[config.mk]
export PLATFORM = asap7
export DESIGN_NAME = uart_tx_arbiter
export DESIGN_NICKNAME = d
export VERILOG_FILES = /design/src/rtl/uart_tx_arbiter.sv
export SDC_FILE = /design/constraint.sdc
export NUM_CORES = 1
export LEC_CHECK = 0
export BUFFER_PORTS_ARGS = -buffer_cell BUFx2_ASAP7_75t_R
export CAP_MARGIN = 20
export CORE_ASPECT_RATIO = 0.9
export CORE_UTILIZATION = 43
export CORNER = BC
export DETAILED_ROUTE_END_ITERATION = 7
export PLACE_DENSITY_LB_ADDON = 0.05
export SYNTH_ARGS = -nofsm -noshare
export SYNTH_HDL_FRONTEND = slang
export SYNTH_SLANG_ARGS = --single-unit
export TNS_END_PERCENT = 5
[constraint.sdc]
# times in ps, capacitances in fF
create_clock -name clk_50M -period 640 [get_ports clk_50M]
set_clock_uncertainty 10 [all_clocks]
set_input_delay 128 -clock clk_50M [delete_from_list [all_inputs] [get_ports clk_50M]]
set_output_delay 128 -clock clk_50M [all_outputs]
set_load 5 [all_outputs]
[src/rtl/uart_tx_arbiter.sv]
// Round-robin whole-frame arbiter in front of one uart_tx serializer, with a fixed idle gap
// after each byte. Define UART_ARB_TIMEOUT_EN to abort frames that stall in LOAD/WAIT_DONE.
module uart_tx_arbiter #(
  parameter int NUM_REQ        = 2,
  parameter int GAP_CYCLES     = 16,
  parameter int TIMEOUT_CYCLES = 65535
) (
  input  logic                 clk_50M,
  input  logic                 rst_n,
  input  logic [NUM_REQ-1:0]   req_valid,
  input  logic [8*NUM_REQ-1:0] req_data,
  input  logic [NUM_REQ-1:0]   req_last,
  output logic [NUM_REQ-1:0]   byte_ack,
  output logic [NUM_REQ-1:0]   grant,
  output logic [NUM_REQ-1:0]   frame_done,
  output logic [NUM_REQ-1:0]   frame_abort,
  output logic                 arb_busy,
  output logic                 uart_tx_en,
  output logic [7:0]           uart_tx_data,
  input  logic                 uart_tx_done,
  input  logic                 uart_tx_busy
);

  localparam int IW = (NUM_REQ > 1) ? $clog2(NUM_REQ) : 1;

  typedef enum logic [1:0] {ARB, LOAD, WAIT_DONE, GAP} state_t;

  state_t               state_q, state_d;
  logic [IW-1:0]        rr_ptr_q, rr_ptr_d;
  logic [IW-1:0]        gidx_q, gidx_d;
  logic [15:0]          gap_cnt_q, gap_cnt_d;
  logic                 last_q, last_d;
  logic [NUM_REQ-1:0]   grant_q, grant_d;
  logic [NUM_REQ-1:0]   byte_ack_q, byte_ack_d;
  logic [NUM_REQ-1:0]   frame_done_q, frame_done_d;
  logic                 uart_tx_en_q, uart_tx_en_d;
  logic [7:0]           uart_tx_data_q, uart_tx_data_d;
`ifdef UART_ARB_TIMEOUT_EN
  logic [15:0]          stall_cnt_q, stall_cnt_d;
  logic [NUM_REQ-1:0]   frame_abort_q, frame_abort_d;
`endif

  logic                 pick_found;
  logic [IW-1:0]        pick_idx;

  // Scan from farthest to nearest so the requester just after rr_ptr wins.
  always_comb begin
    pick_found = 1'b0;
    pick_idx   = '0;
    for (int k = NUM_REQ; k >= 1; k--) begin
      if (req_valid[(int'(rr_ptr_q) + k) % NUM_REQ]) begin
        pick_found = 1'b1;
        pick_idx   = IW'((int'(rr_ptr_q) + k) % NUM_REQ);
      end
    end
  end

  always_comb begin
    state_d        = state_q;
    rr_ptr_d       = rr_ptr_q;
    gidx_d         = gidx_q;
    gap_cnt_d      = gap_cnt_q;
    last_d         = last_q;
    grant_d        = grant_q;
    uart_tx_data_d = uart_tx_data_q;
    byte_ack_d     = '0;
    frame_done_d   = '0;
    uart_tx_en_d   = 1'b0;
    case (state_q)
      ARB: begin
        if (pick_found && !uart_tx_busy) begin
          grant_d = NUM_REQ'(1) << pick_idx;
          gidx_d  = pick_idx;
          state_d = LOAD;
        end
      end
      LOAD: begin
        if (req_valid[gidx_q]) begin
          uart_tx_data_d = req_data[8*int'(gidx_q) +: 8];
          last_d         = req_last[gidx_q];
          uart_tx_en_d   = 1'b1;
          byte_ack_d     = grant_q;
          state_d        = WAIT_DONE;
        end
      end
      WAIT_DONE: begin
        if (uart_tx_done) begin
          gap_cnt_d = '0;
          state_d   = GAP;
        end
      end
      GAP: begin
        if (gap_cnt_q == 16'(GAP_CYCLES - 1)) begin
          if (last_q) begin
            frame_done_d = grant_q;
            rr_ptr_d     = gidx_q;
            grant_d      = '0;
            state_d      = ARB;
          end else begin
            state_d = LOAD;
          end
        end else begin
          gap_cnt_d = gap_cnt_q + 16'd1;
        end
      end
      default: state_d = ARB;
    endcase
`ifdef UART_ARB_TIMEOUT_EN
    // Counts only cycles that are actually stalled; any byte load or done clears it.
    stall_cnt_d   = '0;
    frame_abort_d = '0;
    if ((state_q == LOAD && !req_valid[gidx_q]) || (state_q == WAIT_DONE && !uart_tx_done)) begin
      if (stall_cnt_q == 16'(TIMEOUT_CYCLES - 1)) begin
        frame_abort_d = grant_q;
        grant_d       = '0;
        rr_ptr_d      = gidx_q;
        state_d       = ARB;
      end else begin
        stall_cnt_d = stall_cnt_q + 16'd1;
      end
    end
`endif
  end

  always_ff @(posedge clk_50M or negedge rst_n) begin
    if (!rst_n) begin
      state_q        <= ARB;
      rr_ptr_q       <= IW'(NUM_REQ - 1);
      gidx_q         <= '0;
      gap_cnt_q      <= '0;
      last_q         <= 1'b0;
      grant_q        <= '0;
      byte_ack_q     <= '0;
      frame_done_q   <= '0;
      uart_tx_en_q   <= 1'b0;
      uart_tx_data_q <= '0;
`ifdef UART_ARB_TIMEOUT_EN
      stall_cnt_q    <= '0;
      frame_abort_q  <= '0;
`endif
    end else begin
      state_q        <= state_d;
      rr_ptr_q       <= rr_ptr_d;
      gidx_q         <= gidx_d;
      gap_cnt_q      <= gap_cnt_d;
      last_q         <= last_d;
      grant_q        <= grant_d;
      byte_ack_q     <= byte_ack_d;
      frame_done_q   <= frame_done_d;
      uart_tx_en_q   <= uart_tx_en_d;
      uart_tx_data_q <= uart_tx_data_d;
`ifdef UART_ARB_TIMEOUT_EN
      stall_cnt_q    <= stall_cnt_d;
      frame_abort_q  <= frame_abort_d;
`endif
    end
  end

  assign grant        = grant_q;
  assign byte_ack     = byte_ack_q;
  assign frame_done   = frame_done_q;
  assign uart_tx_en   = uart_tx_en_q;
  assign uart_tx_data = uart_tx_data_q;
  assign arb_busy     = (state_q != ARB);
`ifdef UART_ARB_TIMEOUT_EN
  assign frame_abort  = frame_abort_q;
`else
  // Evaluates to 0 for every legal TIMEOUT_CYCLES; no abort path exists in this build.
  assign frame_abort  = {NUM_REQ{TIMEOUT_CYCLES < 1}};
`endif

endmodule
; Yosys cells after proc, flatten, opt, wreduce, memory -nomap -nowiden
; Cells that the tools add are included.
[word_totals]
reg_bits = 36
latchBits = 0
mem_bits_rw = 0
romBits = 0
input_bits = 24
output_inout_bits = 18
word_cells = 76
n_memories = 0
[classes]
add_sub_neg = 3
mul = 0
n_div = 0
order_cmp = 3
n_eq_ne = 10
shift = 2
mux = 34
n_bitwise = 2
reduce_logical = 12
[ops]
columns = operator, n
row1 = $mux W16, 2
row2 = $pmux W16 S2, 1
row3 = $mux W2, 12
row4 = $mux W1, 17
row5 = $add A16 B1 Y16 const B, 1
row6 = $eq A16 B4 Y1 const B, 1
row7 = $shiftx A16 B5 Y8, 1
row8 = $ne A2 B2 Y1 const B, 6
row9 = $pmux W2 S4, 1
row10 = $reduce_and A4 Y1, 2
row11 = $lt A2 B3 Y1 const B, 2
row12 = $reduce_and A3 Y1, 2
row13 = $reduce_bool A2 Y1, 3
row14 = $eq A2 B2 Y1 const B, 2
row15 = $pmux W2 S2, 1
row16 = $reduce_and A2 Y1, 2
row17 = $add A1 B1 Y1 const B, 2
row18 = $and A1 B1 Y1 const A, 2
row19 = $eq A2 B1 Y1 const B, 1
row20 = $logic_not A2 Y1, 1
row21 = $lt A1 B2 Y1 const B, 1
row22 = $shl A1 B1 Y2 const A, 1
row23 = $logic_and A1 B1 Y1, 1
row24 = $logic_not A1 Y1, 1

; Longest topological paths before layout
; Gate-level depths: netlist (run 1).
[logic_depth]
ltp_word = 10
depth_mapped = 7
mapped_depth_nobuf = 6

; Worst setup path after synthesis (run 1)
; Ideal clock, no wire load.
[synth_timing]
path_kind = input -> register
startpoint = input req_valid[0]
endpoint = register last_q
setup_time_ps = 15.2
arrival_time_ps = 239.9
t_required_ps = 614.8
setup_slack_ps = 374.9
stages = 7
path_buffers = 1
cell_sequence = AND2x2 > AO21x1 > NAND3x1 > INVx1 > BUFx2 > OA211x2 > AOI21x1
[synth_via]
elab_chain_len = 3
[synth_rtl]
columns = element, line
row1 = "start, declared", 10  ; input logic [NUM_REQ-1:0] req_valid,
row2 = $mux W1 (not written as such) (2 in a row), 78  ; if (req_valid[gidx_q]) begin
row3 = $reduce_and A2 Y1 (no line), --
row4 = "end signal, assigned", 146  ; last_q <= last_d;
row5 = "end, declared", 32  ; logic last_q, last_d;
; No other way between the ends. The select of a mux whose other input is x is not followed.
; A chain may end at the register's enable or synchronous reset.

; Final worst setup path (run 1)
[layout_timing]
startpoint = input req_valid[0]
endpoint = register uart_tx_data_q[5], in the netlist uart_tx_data[5]
[layout_via]
elab_chain_len = 3
[layout_rtl]
columns = element, line
row1 = $mux W1 (not written as such) (2 in a row), 78
row2 = $reduce_and A2 Y1 (no line), --
row3 = "end signal, assigned", 151  ; uart_tx_data_q <= uart_tx_data_d;
row4 = "end, declared", 37  ; logic [7:0] uart_tx_data_q, uart_tx_data_d;
; No other way between the ends. The select of a mux whose other input is x is not followed.

==> summary.md, run 1 <==
| Metric | Value |
|---|---|
| Run status | `finished, final reports clean` |
| First drt pass iteration count | `3` |
| Final weighted congestion in routability-driven placement | `0.552` |
| Residual DRC count | `0` |
| Vias in the first global route | `1842` |
| Count of clock tree sinks | `36` |
| Final Hold Violating Endpoints | `0` |
| Clock root buffer master | `BUFx2_ASAP7_75t_R` |
| Clock buffer depth | `2` |
| Final Slew Violations | `0` |
| Power Dens Cells | `8900 mW/mm^2` |
| Final antenna diode count | `0` |
| Post-Place Cell Area | `34.1 um^2` |
| M3 WL post-DR | `211 um` |
| Number of vias in the routed layout | `1998` |
| Total non-filler cell area in the finished layout | `34.7 um^2` |
| Sequential cell area in the final layout | `13.6 um^2` |
| Worst-path maximum fanout | `12` |
| Standard cell core area | `64.9 um^2` |
| Largest family of logic cells by synthesized area | `simple AND/OR/NAND/NOR gates` |
| CTS clock-pin slew for the worst setup and hold paths | `24 ps` |
| Antenna Nets Post-Route | `0` |
| Register bit total from synthesis | `36` |
| Path type of the worst setup path | `in2reg` |
| Deepest level of the CTS H-tree | `2` |
| Clock tree from TritonCTS | `done` |
| Predominant post-synthesis flop cell | `DFFASRHQNx1_ASAP7_75t_R` |
| Starting density of the core | `0.443` |
| Final net count | `302` |
| Number of standard cells in the layout, taps in and fillers out | `335` |
| Global-route wire length before repair | `815 um` |
| Pin count of the biggest net entering global routing | `37` |
| M4 Routed Length | `48 um` |
| IO Pins | `42` |
| Setup repair after global routing missed its margin | `false` |
| Area of the multi-input gates | `12.7 um^2` |
| Main area contributors after synthesis | `DFFASRHQNx1_ASAP7_75t_R 47%, INVx1_ASAP7_75t_R 5.6%, OA211x2_ASAP7_75t_R 4.9%` |
| Max capacitance violation total | `0` |
| CTS resizes | `0` |
| Cell variety after synth | `28` |
| Post-Synthesis Cell Area | `28.8 um^2` |
| Most instantiated cells after synthesis | `37 x INVx1_ASAP7_75t_R, 36 x DFFASRHQNx1_ASAP7_75t_R, 14 x NAND2x1_ASAP7_75t_R` |
| Final setup slack of the worst path | `335 ps` |
| Sequential cell area fraction in the yosys report | `0.474` |
| Syn-to-layout area delta | `20.8%` |
| Worst skew pair latency | `38 ps` |
| Avg Cell Area, Syn | `0.140 um^2` |
| Sum Neg Setup Slack | `0 ps` |
| HPWL reported at the end of detailed placement | `377 um` |
| Share of synthesized cell area in and, or, nand and nor gates | `0.227` |
| IO buf count | `39` |
| Die area | `104 um^2` |
| Global router's overall resource usage | `0.0615` |
| Vias per Instance | `5.96` |
| Standby leakage power | `0.0169 uW` |
| Fraction of synthesized cell area taken by the top area cell type | `0.474` |
| Endpoint arrival time on the critical path | `318 ps` |
| Total global routing overflow | `0` |
| Layout fillers | `373` |
| DRT M2 WL | `221 um` |
| Initial detailed-routing violation count | `36` |
| Setup Viol. Count Final | `0` |
| Fraction of the cycle the final worst path needs | `0.477` |
| Aggregate routed wire length | `507 um` |
| Headroom to the max-slew limit | `0.613` |
| Number of buffers inserted during clock tree synthesis | `5` |
| Area leader, netlist | `DFFASRHQNx1_ASAP7_75t_R` |
| Count of warnings emitted by yosys | `1` |
| Placed Cells | `327` |
| CP Data Required Time | `653 ps` |
| Worst-margin pin slew | `124 ps` |
| Hold_buf cts | `0` |
| Height of the die | `9.76 um` |
| Capturing element type of the critical path | `register` |
| Cell with the most instances after synthesis | `INVx1_ASAP7_75t_R` |
| Post-placement setup slack | `297 ps` |
| Minimum period implied by the final worst setup slack | `305 ps` |
| Adder-cell share of the synthesized area | `0` |
| Area fraction in compound gates after synthesis | `0.191` |
| Async set-or-reset flop fraction in the synthesized netlist | `1.00` |
| Die extent in x | `10.6 um` |
| Class of the most critical hold timing path | `reg2reg` |
| Post-detailed-route wirelength per cell | `1.51 um` |
| Synthesized-area fraction occupied by xor and xnor cells | `0.0223` |
| Highest ir drop seen on vdd | `1970 uV` |
| Ratio of cells with drive above 1 in the final layout | `0.330` |
| Post-CTS Setup Inserts | `0` |
| Floorplan row count | `28` |
| FMAX | `3280 MHz` |
| CP startpoint kind | `input pin` |
| Gate count after technology mapping | `206` |
## state kept, by name (all words and copies together) (netlist names)
register	count
grant	2
last_q	1
gidx_q	1
byte_ack	2
rr_ptr_q	1
uart_tx_en	1
state_q	2
uart_tx_data	8
frame_done	2
gap_cnt_q	16
## report_power, final
| group | internal (uW) | leakage [uW] | total [uW] | switching (uW) |
|---|---|---|---|---|
| clock network | 21.5 | 0.000457 | 48.9 | 27.4 |
| registers | 96.2 | 0.00394 | 120 | 24.1 |
| logic | 58.6 | 0.0125 | 140 | 81.5 |
## worst paths after layout
path / from / to / slack, ps / cells past startpoint
worst max-delay path: req_valid[0] / uart_tx_data[5] / 335 / 7
worst min-delay path: grant[0] / grant[0] / 29 / 1
worst max register to register: gidx_q / uart_tx_data[5] / 340 / 6
worst min register to register: grant[0] / grant[0] / 29 / 1
max in group asynchronous: rst_n / rr_ptr_q / 469 / 1
min in group asynchronous: rst_n / gap_cnt_q[10] / 96 / 1
## cell type report
| type | count | share of cell area |
|---|---|---|
| inverter | 37 | 0.0466 |
| sequential | 36 | 0.393 |
| tie | 38 | 0.0478 |
| tap | 56 | 0.0470 |
| clock buffer | 8 | 0.0197 |
| multi-input combinational | 121 | 0.364 |
| timing repair buffer | 39 | 0.0818 |
## metal layers
layer / GRT usage / vias up / share of wire
M7: 0 / - / 0
M6: 0 / 0 / 0
M5: 0.0280 / 0 / 0.049
M4: 0.0250 / 34 / 0.095
M3: 0.103 / 103 / 0.42
M2: 0.149 / 1084 / 0.44
M1: - / 777 / -
## cell usage in the layout, fill, tap and decap left out, drive strengths merged, types with 5 or more instances in the layout
cell type	count
BUF	47
INV	37
DFFASRHQN	36
TIEHI	36
NAND2	14
OA211	12
AND2	11
NOR2	10
OA21	10
AO21	9
AOI21	9
AND3	9
OAI21	8
OR3	5
OR4	5
## worst max-delay path: stages
cell	delay, ps
BUFx2_ASAP7_75t_R	13
AND2x2_ASAP7_75t_R	14
AO21x1_ASAP7_75t_R	19
NAND3x1_ASAP7_75t_R	47
INVx1_ASAP7_75t_R	42
OA211x2_ASAP7_75t_R	43
AOI21x1_ASAP7_75t_R	10
## stage by stage
step | hold slack [ps] | util | total power, uW
2_1_floorplan | 27.2 | - | 242
3_3_place_gp | 28.8 | 0.525 | 263
3_5_place_dp | 28.8 | 0.525 | 264
4_1_cts | 29.2 | 0.535 | 312
5_1_grt | 30.7 | 0.535 | 320
6_report | 29.1 | 0.535 | 309
## kinds of logic (layout without fill, tap and decap cells)
kind of cell,after synthesis,in the layout
and+or+nand+nor,67,67
xor gates and xnor gates,4,4
other,2,38
DFF,36,36
buffers and inverters,47,84
AOI/OAI and AO/OA,50,50
Note: power is estimated with default switching activity, not from simulation.
==> run 2, diff against run 1 <==
--- a/config.mk
+++ b/config.mk
@@ -5,6 +5,7 @@
 export SDC_FILE = /design/constraint.sdc
 export NUM_CORES = 1
 export LEC_CHECK = 0
+export ABC_AREA = 1
 export BUFFER_PORTS_ARGS = -buffer_cell BUFx2_ASAP7_75t_R
 export CAP_MARGIN = 20
 export CORE_ASPECT_RATIO = 0.9
==> constraint.sdc (replaced) <==
# times in ps, capacitances in fF
create_clock -name clk_50M -period 320 [get_ports clk_50M]
set_clock_uncertainty 10 [all_clocks]
set_input_delay 64 -clock clk_50M [delete_from_list [all_inputs] [get_ports clk_50M]]
set_output_delay 64 -clock clk_50M [all_outputs]
set_load 5 [all_outputs]
==> summary.md, run 2 <==
| Metric | Value |
|---|---|
| Hold_buf cts | `0 (unchanged)` |
| Register bit total from synthesis | `36 (unchanged)` |
| Class of the most critical hold timing path | `reg2reg (unchanged)` |
| Layout fillers | `438 (was 373)` |
| Worst-path maximum fanout | `12 (unchanged)` |
| Number of vias in the routed layout | `2235 (was 1998)` |
| Number of buffers inserted during clock tree synthesis | `5 (unchanged)` |
| CP Data Required Time | `348 ps (was 653 ps)` |
| Max capacitance violation total | `0 (unchanged)` |
| Async set-or-reset flop fraction in the synthesized netlist | `1.00 (unchanged)` |
| Headroom to the max-slew limit | `0.619 (was 0.613)` |
| Post-Synthesis Cell Area | `33.4 um^2 (was 28.8 um^2)` |
| Most frequent cells in the layout | `44 x BUFx2_ASAP7_75t_R, 38 x INVx1_ASAP7_75t_R, 36 x NOR2x1_ASAP7_75t_R, 36 x DFFASRHQNx1_ASAP7_75t_R, 36 x TIEHIx1_ASAP7_75t_R (was 46 x BUFx2_ASAP7_75t_R, 37 x INVx1_ASAP7_75t_R, 36 x DFFASRHQNx1_ASAP7_75t_R, 36 x TIEHIx1_ASAP7_75t_R, 14 x NAND2x1_ASAP7_75t_R)` |
| Main area contributors after synthesis | `DFFASRHQNx1_ASAP7_75t_R 41%, NOR2x1_ASAP7_75t_R 9.4%, NAND2x1_ASAP7_75t_R 7.3% (was DFFASRHQNx1_ASAP7_75t_R 47%, INVx1_ASAP7_75t_R 5.6%, OA211x2_ASAP7_75t_R 4.9%)` |
| IO Pins | `42 (unchanged)` |
| Flip-flop count of the largest register, all copies and words added | `16 (unchanged)` |
| IO buf count | `39 (unchanged)` |
| CP startpoint kind | `register (was input pin)` |
| Deepest level of the CTS H-tree | `2 (unchanged)` |
| Global router's overall resource usage | `0.0633 (was 0.0615)` |
| Antenna Nets Post-Route | `0 (unchanged)` |
| Vias per Instance | `5.78 (was 5.96)` |
| Ratio of cells with drive above 1 in the final layout | `0.272 (was 0.330)` |
| Initial detailed-routing violation count | `33 (was 36)` |
| Final Hold Violating Endpoints | `0 (unchanged)` |
| Setup Viol. Count Final | `0 (unchanged)` |
| Fraction of the cycle the final worst path needs | `0.745` |
| Sum Neg Setup Slack | `0 ps (unchanged)` |
| Aggregate routed wire length | `568 um (was 507 um)` |
| Residual DRC count | `0 (unchanged)` |
| Post-detailed-route wirelength per cell | `1.47 um (was 1.51 um)` |
| Pin count of the biggest net entering global routing | `37 (unchanged)` |
| Final net count | `350 (was 302)` |
| DRT M2 WL | `246 um (was 221 um)` |
| Vias in the first global route | `2056 (was 1842)` |
| Power Dens Cells | `26600 mW/mm^2 (was 8900 mW/mm^2)` |
| Worst-margin pin slew | `122 ps (was 124 ps)` |
| Run status | `finished, final reports clean (unchanged)` |
| Final antenna diode count | `0 (unchanged)` |
| Gate count after technology mapping | `257 (was 206)` |
| Starting density of the core | `0.447 (was 0.443)` |
| Height of the die | `10.4 um (was 9.76 um)` |
| Count of warnings emitted by yosys | `1 (unchanged)` |
| Die extent in x | `11.3 um (was 10.6 um)` |
| Floorplan row count | `30 (was 28)` |
| Final weighted congestion in routability-driven placement | `0.526 (was 0.552)` |
| Uppermost layer routed | `M5 (unchanged)` |
| Highest ir drop seen on vdd | `5520 uV (was 1970 uV)` |
| Most instantiated cells after synthesis | `38 x INVx1_ASAP7_75t_R, 36 x DFFASRHQNx1_ASAP7_75t_R, 36 x NOR2x1_ASAP7_75t_R (was 37 x INVx1_ASAP7_75t_R, 36 x DFFASRHQNx1_ASAP7_75t_R, 14 x NAND2x1_ASAP7_75t_R)` |
| Setup repair after global routing missed its margin | `false (unchanged)` |
| Worst skew pair latency | `39 ps (was 38 ps)` |
| Count of clock tree sinks | `36 (unchanged)` |
| Standard cell core area | `74.8 um^2 (was 64.9 um^2)` |
| Standby leakage power | `0.0182 uW (was 0.0169 uW)` |
| Path type of the worst setup path | `reg2reg (was in2reg)` |
| Capturing element type of the critical path | `register (unchanged)` |
| Clock root buffer master | `BUFx2_ASAP7_75t_R (unchanged)` |
| CTS clock-pin slew for the worst setup and hold paths | `26 ps (was 24 ps)` |
| Most common library cell in the layout ignoring fill and taps | `BUFx2_ASAP7_75t_R (unchanged)` |
| M4 Routed Length | `48 um (unchanged)` |
| Predominant post-synthesis flop cell | `DFFASRHQNx1_ASAP7_75t_R (unchanged)` |
| HPWL reported at the end of detailed placement | `431 um (was 377 um)` |
| Cell with the most instances after synthesis | `INVx1_ASAP7_75t_R (unchanged)` |
| CTS resizes | `0 (unchanged)` |
| Avg Cell Area, Syn | `0.130 um^2 (was 0.140 um^2)` |
| Post-CTS Setup Inserts | `0 (unchanged)` |
| End-of-flow core utilization | `0.527 (was 0.535)` |
| Area leader, netlist | `DFFASRHQNx1_ASAP7_75t_R (unchanged)` |
| Global-route wire length before repair | `955 um (was 815 um)` |
| Total global routing overflow | `0 (unchanged)` |
| Register name with the most flops | `gap_cnt_q (unchanged)` |
| Syn-to-layout area delta | `17.7% (was 20.8%)` |
| Clock tree from TritonCTS | `done (unchanged)` |
| First drt pass iteration count | `3 (unchanged)` |
| Endpoint arrival time on the critical path | `266 ps (was 318 ps)` |
| Minimum period implied by the final worst setup slack | `238 ps` |
| Die area | `117 um^2 (was 104 um^2)` |
| Fraction of synthesized cell area taken by the top area cell type | `0.408 (was 0.474)` |
| Sequential cell area fraction in the yosys report | `0.408 (was 0.474)` |
| Post-placement setup slack | `82.5 ps (was 297 ps)` |
| Final setup slack of the worst path | `81.6 ps (was 335 ps)` |
| Cell variety after synth | `26 (was 28)` |
| Final Slew Violations | `0 (unchanged)` |
| Clock buffer depth | `2 (unchanged)` |
| FMAX | `4200 MHz` |
| M3 WL post-DR | `248 um (was 211 um)` |
-- run 2: cell count changes after synthesis, sizes merged, moves of 6 or more --
| cell | previous run | this run |
|---|---|---|
| AOI21 | 9 | 3 |
| AO21 | 9 | 25 |
| NOR2 | 10 | 38 |
| NAND2 | 14 | 30 |
| OA211 | 12 | 0 |
| OAI22 | 2 | 8 |
| OA21 | 10 | 4 |
| AND2 | 11 | 18 |
-- run 2: final timing paths --
check                        startpoint      endpoint  slack (ps)  cells past startpoint
setup / recovery           gap_cnt_q[0]  gap_cnt_q[3]          82                      8
hold / removal                 grant[0]      grant[0]          29                      1
setup reg to reg           gap_cnt_q[0]  gap_cnt_q[3]          82                      8
hold reg to reg                grant[0]      grant[0]          29                      1
max in group asynchronous         rst_n      rr_ptr_q         218                      1
min in group asynchronous         rst_n  gap_cnt_q[5]          31                      1
-- run 2: logic make-up (layout without fill, tap and decap cells) --
group                     Yosys count  after routing  synth area share
AOI/OAI and AO/OA                  52             52             0.168
xor gates and xnor gates           10             10            0.0480
buffers and inverters              55             89            0.0881
DFF                                36             36             0.408
other                               2             38           0.00262
and+or+nand+nor                   102            102             0.285
-- run 2: layout make-up --
class	instances	area (um^2)	area share
multi-input combinational	164	16.8	0.426
inverter	40	1.78	0.0452
timing repair buffer	41	3.02	0.0766
clock buffer	6	0.598	0.0152
sequential	36	13.6	0.347
tie	38	1.66	0.0422
tap	60	1.75	0.0444
clock inverter	2	0.160	0.00407
-- run 2: critical path, cell delays in order, from the launching register on --
cell	delay (ps)
DFFASRHQNx1_ASAP7_75t_R	60
NOR2x2_ASAP7_75t_R	20
NAND2x2_ASAP7_75t_R	23
INVx2_ASAP7_75t_R	7
NAND2x1_ASAP7_75t_R	9
OAI21x1_ASAP7_75t_R	24
NAND2x2_ASAP7_75t_R	43
INVx2_ASAP7_75t_R	17
AO21x1_ASAP7_75t_R	20
-- run 2: per-layer routing --
metal / up-vias / track usage
M6: 0 / 0
M5: 0 / 0.0198
M1: 895 / -
M3: 100 / 0.112
M4: 29 / 0.0235
M7: - / 0
M2: 1211 / 0.158
-- run 2: where the power goes --
part / leakage, uW / total (uW) / switching [uW] / internal [uW]
logic: 0.0138 / 582 / 330 / 252
clock network: 0.000560 / 108 / 61.9 / 46.2
registers: 0.00386 / 356 / 108 / 248
-- run 2: metrics by stage --
step	power [uW]	std cells	cell area (um^2)	hold slack [ps]
2_1_floorplan	882	293	35.0	26.9
3_5_place_dp	945	379	38.6	28.4
3_3_place_gp	944	379	38.6	28.2
4_1_cts	1050	387	39.4	28.8
5_1_grt	1090	387	39.4	29.9
6_report	1050	387	39.4	28.6
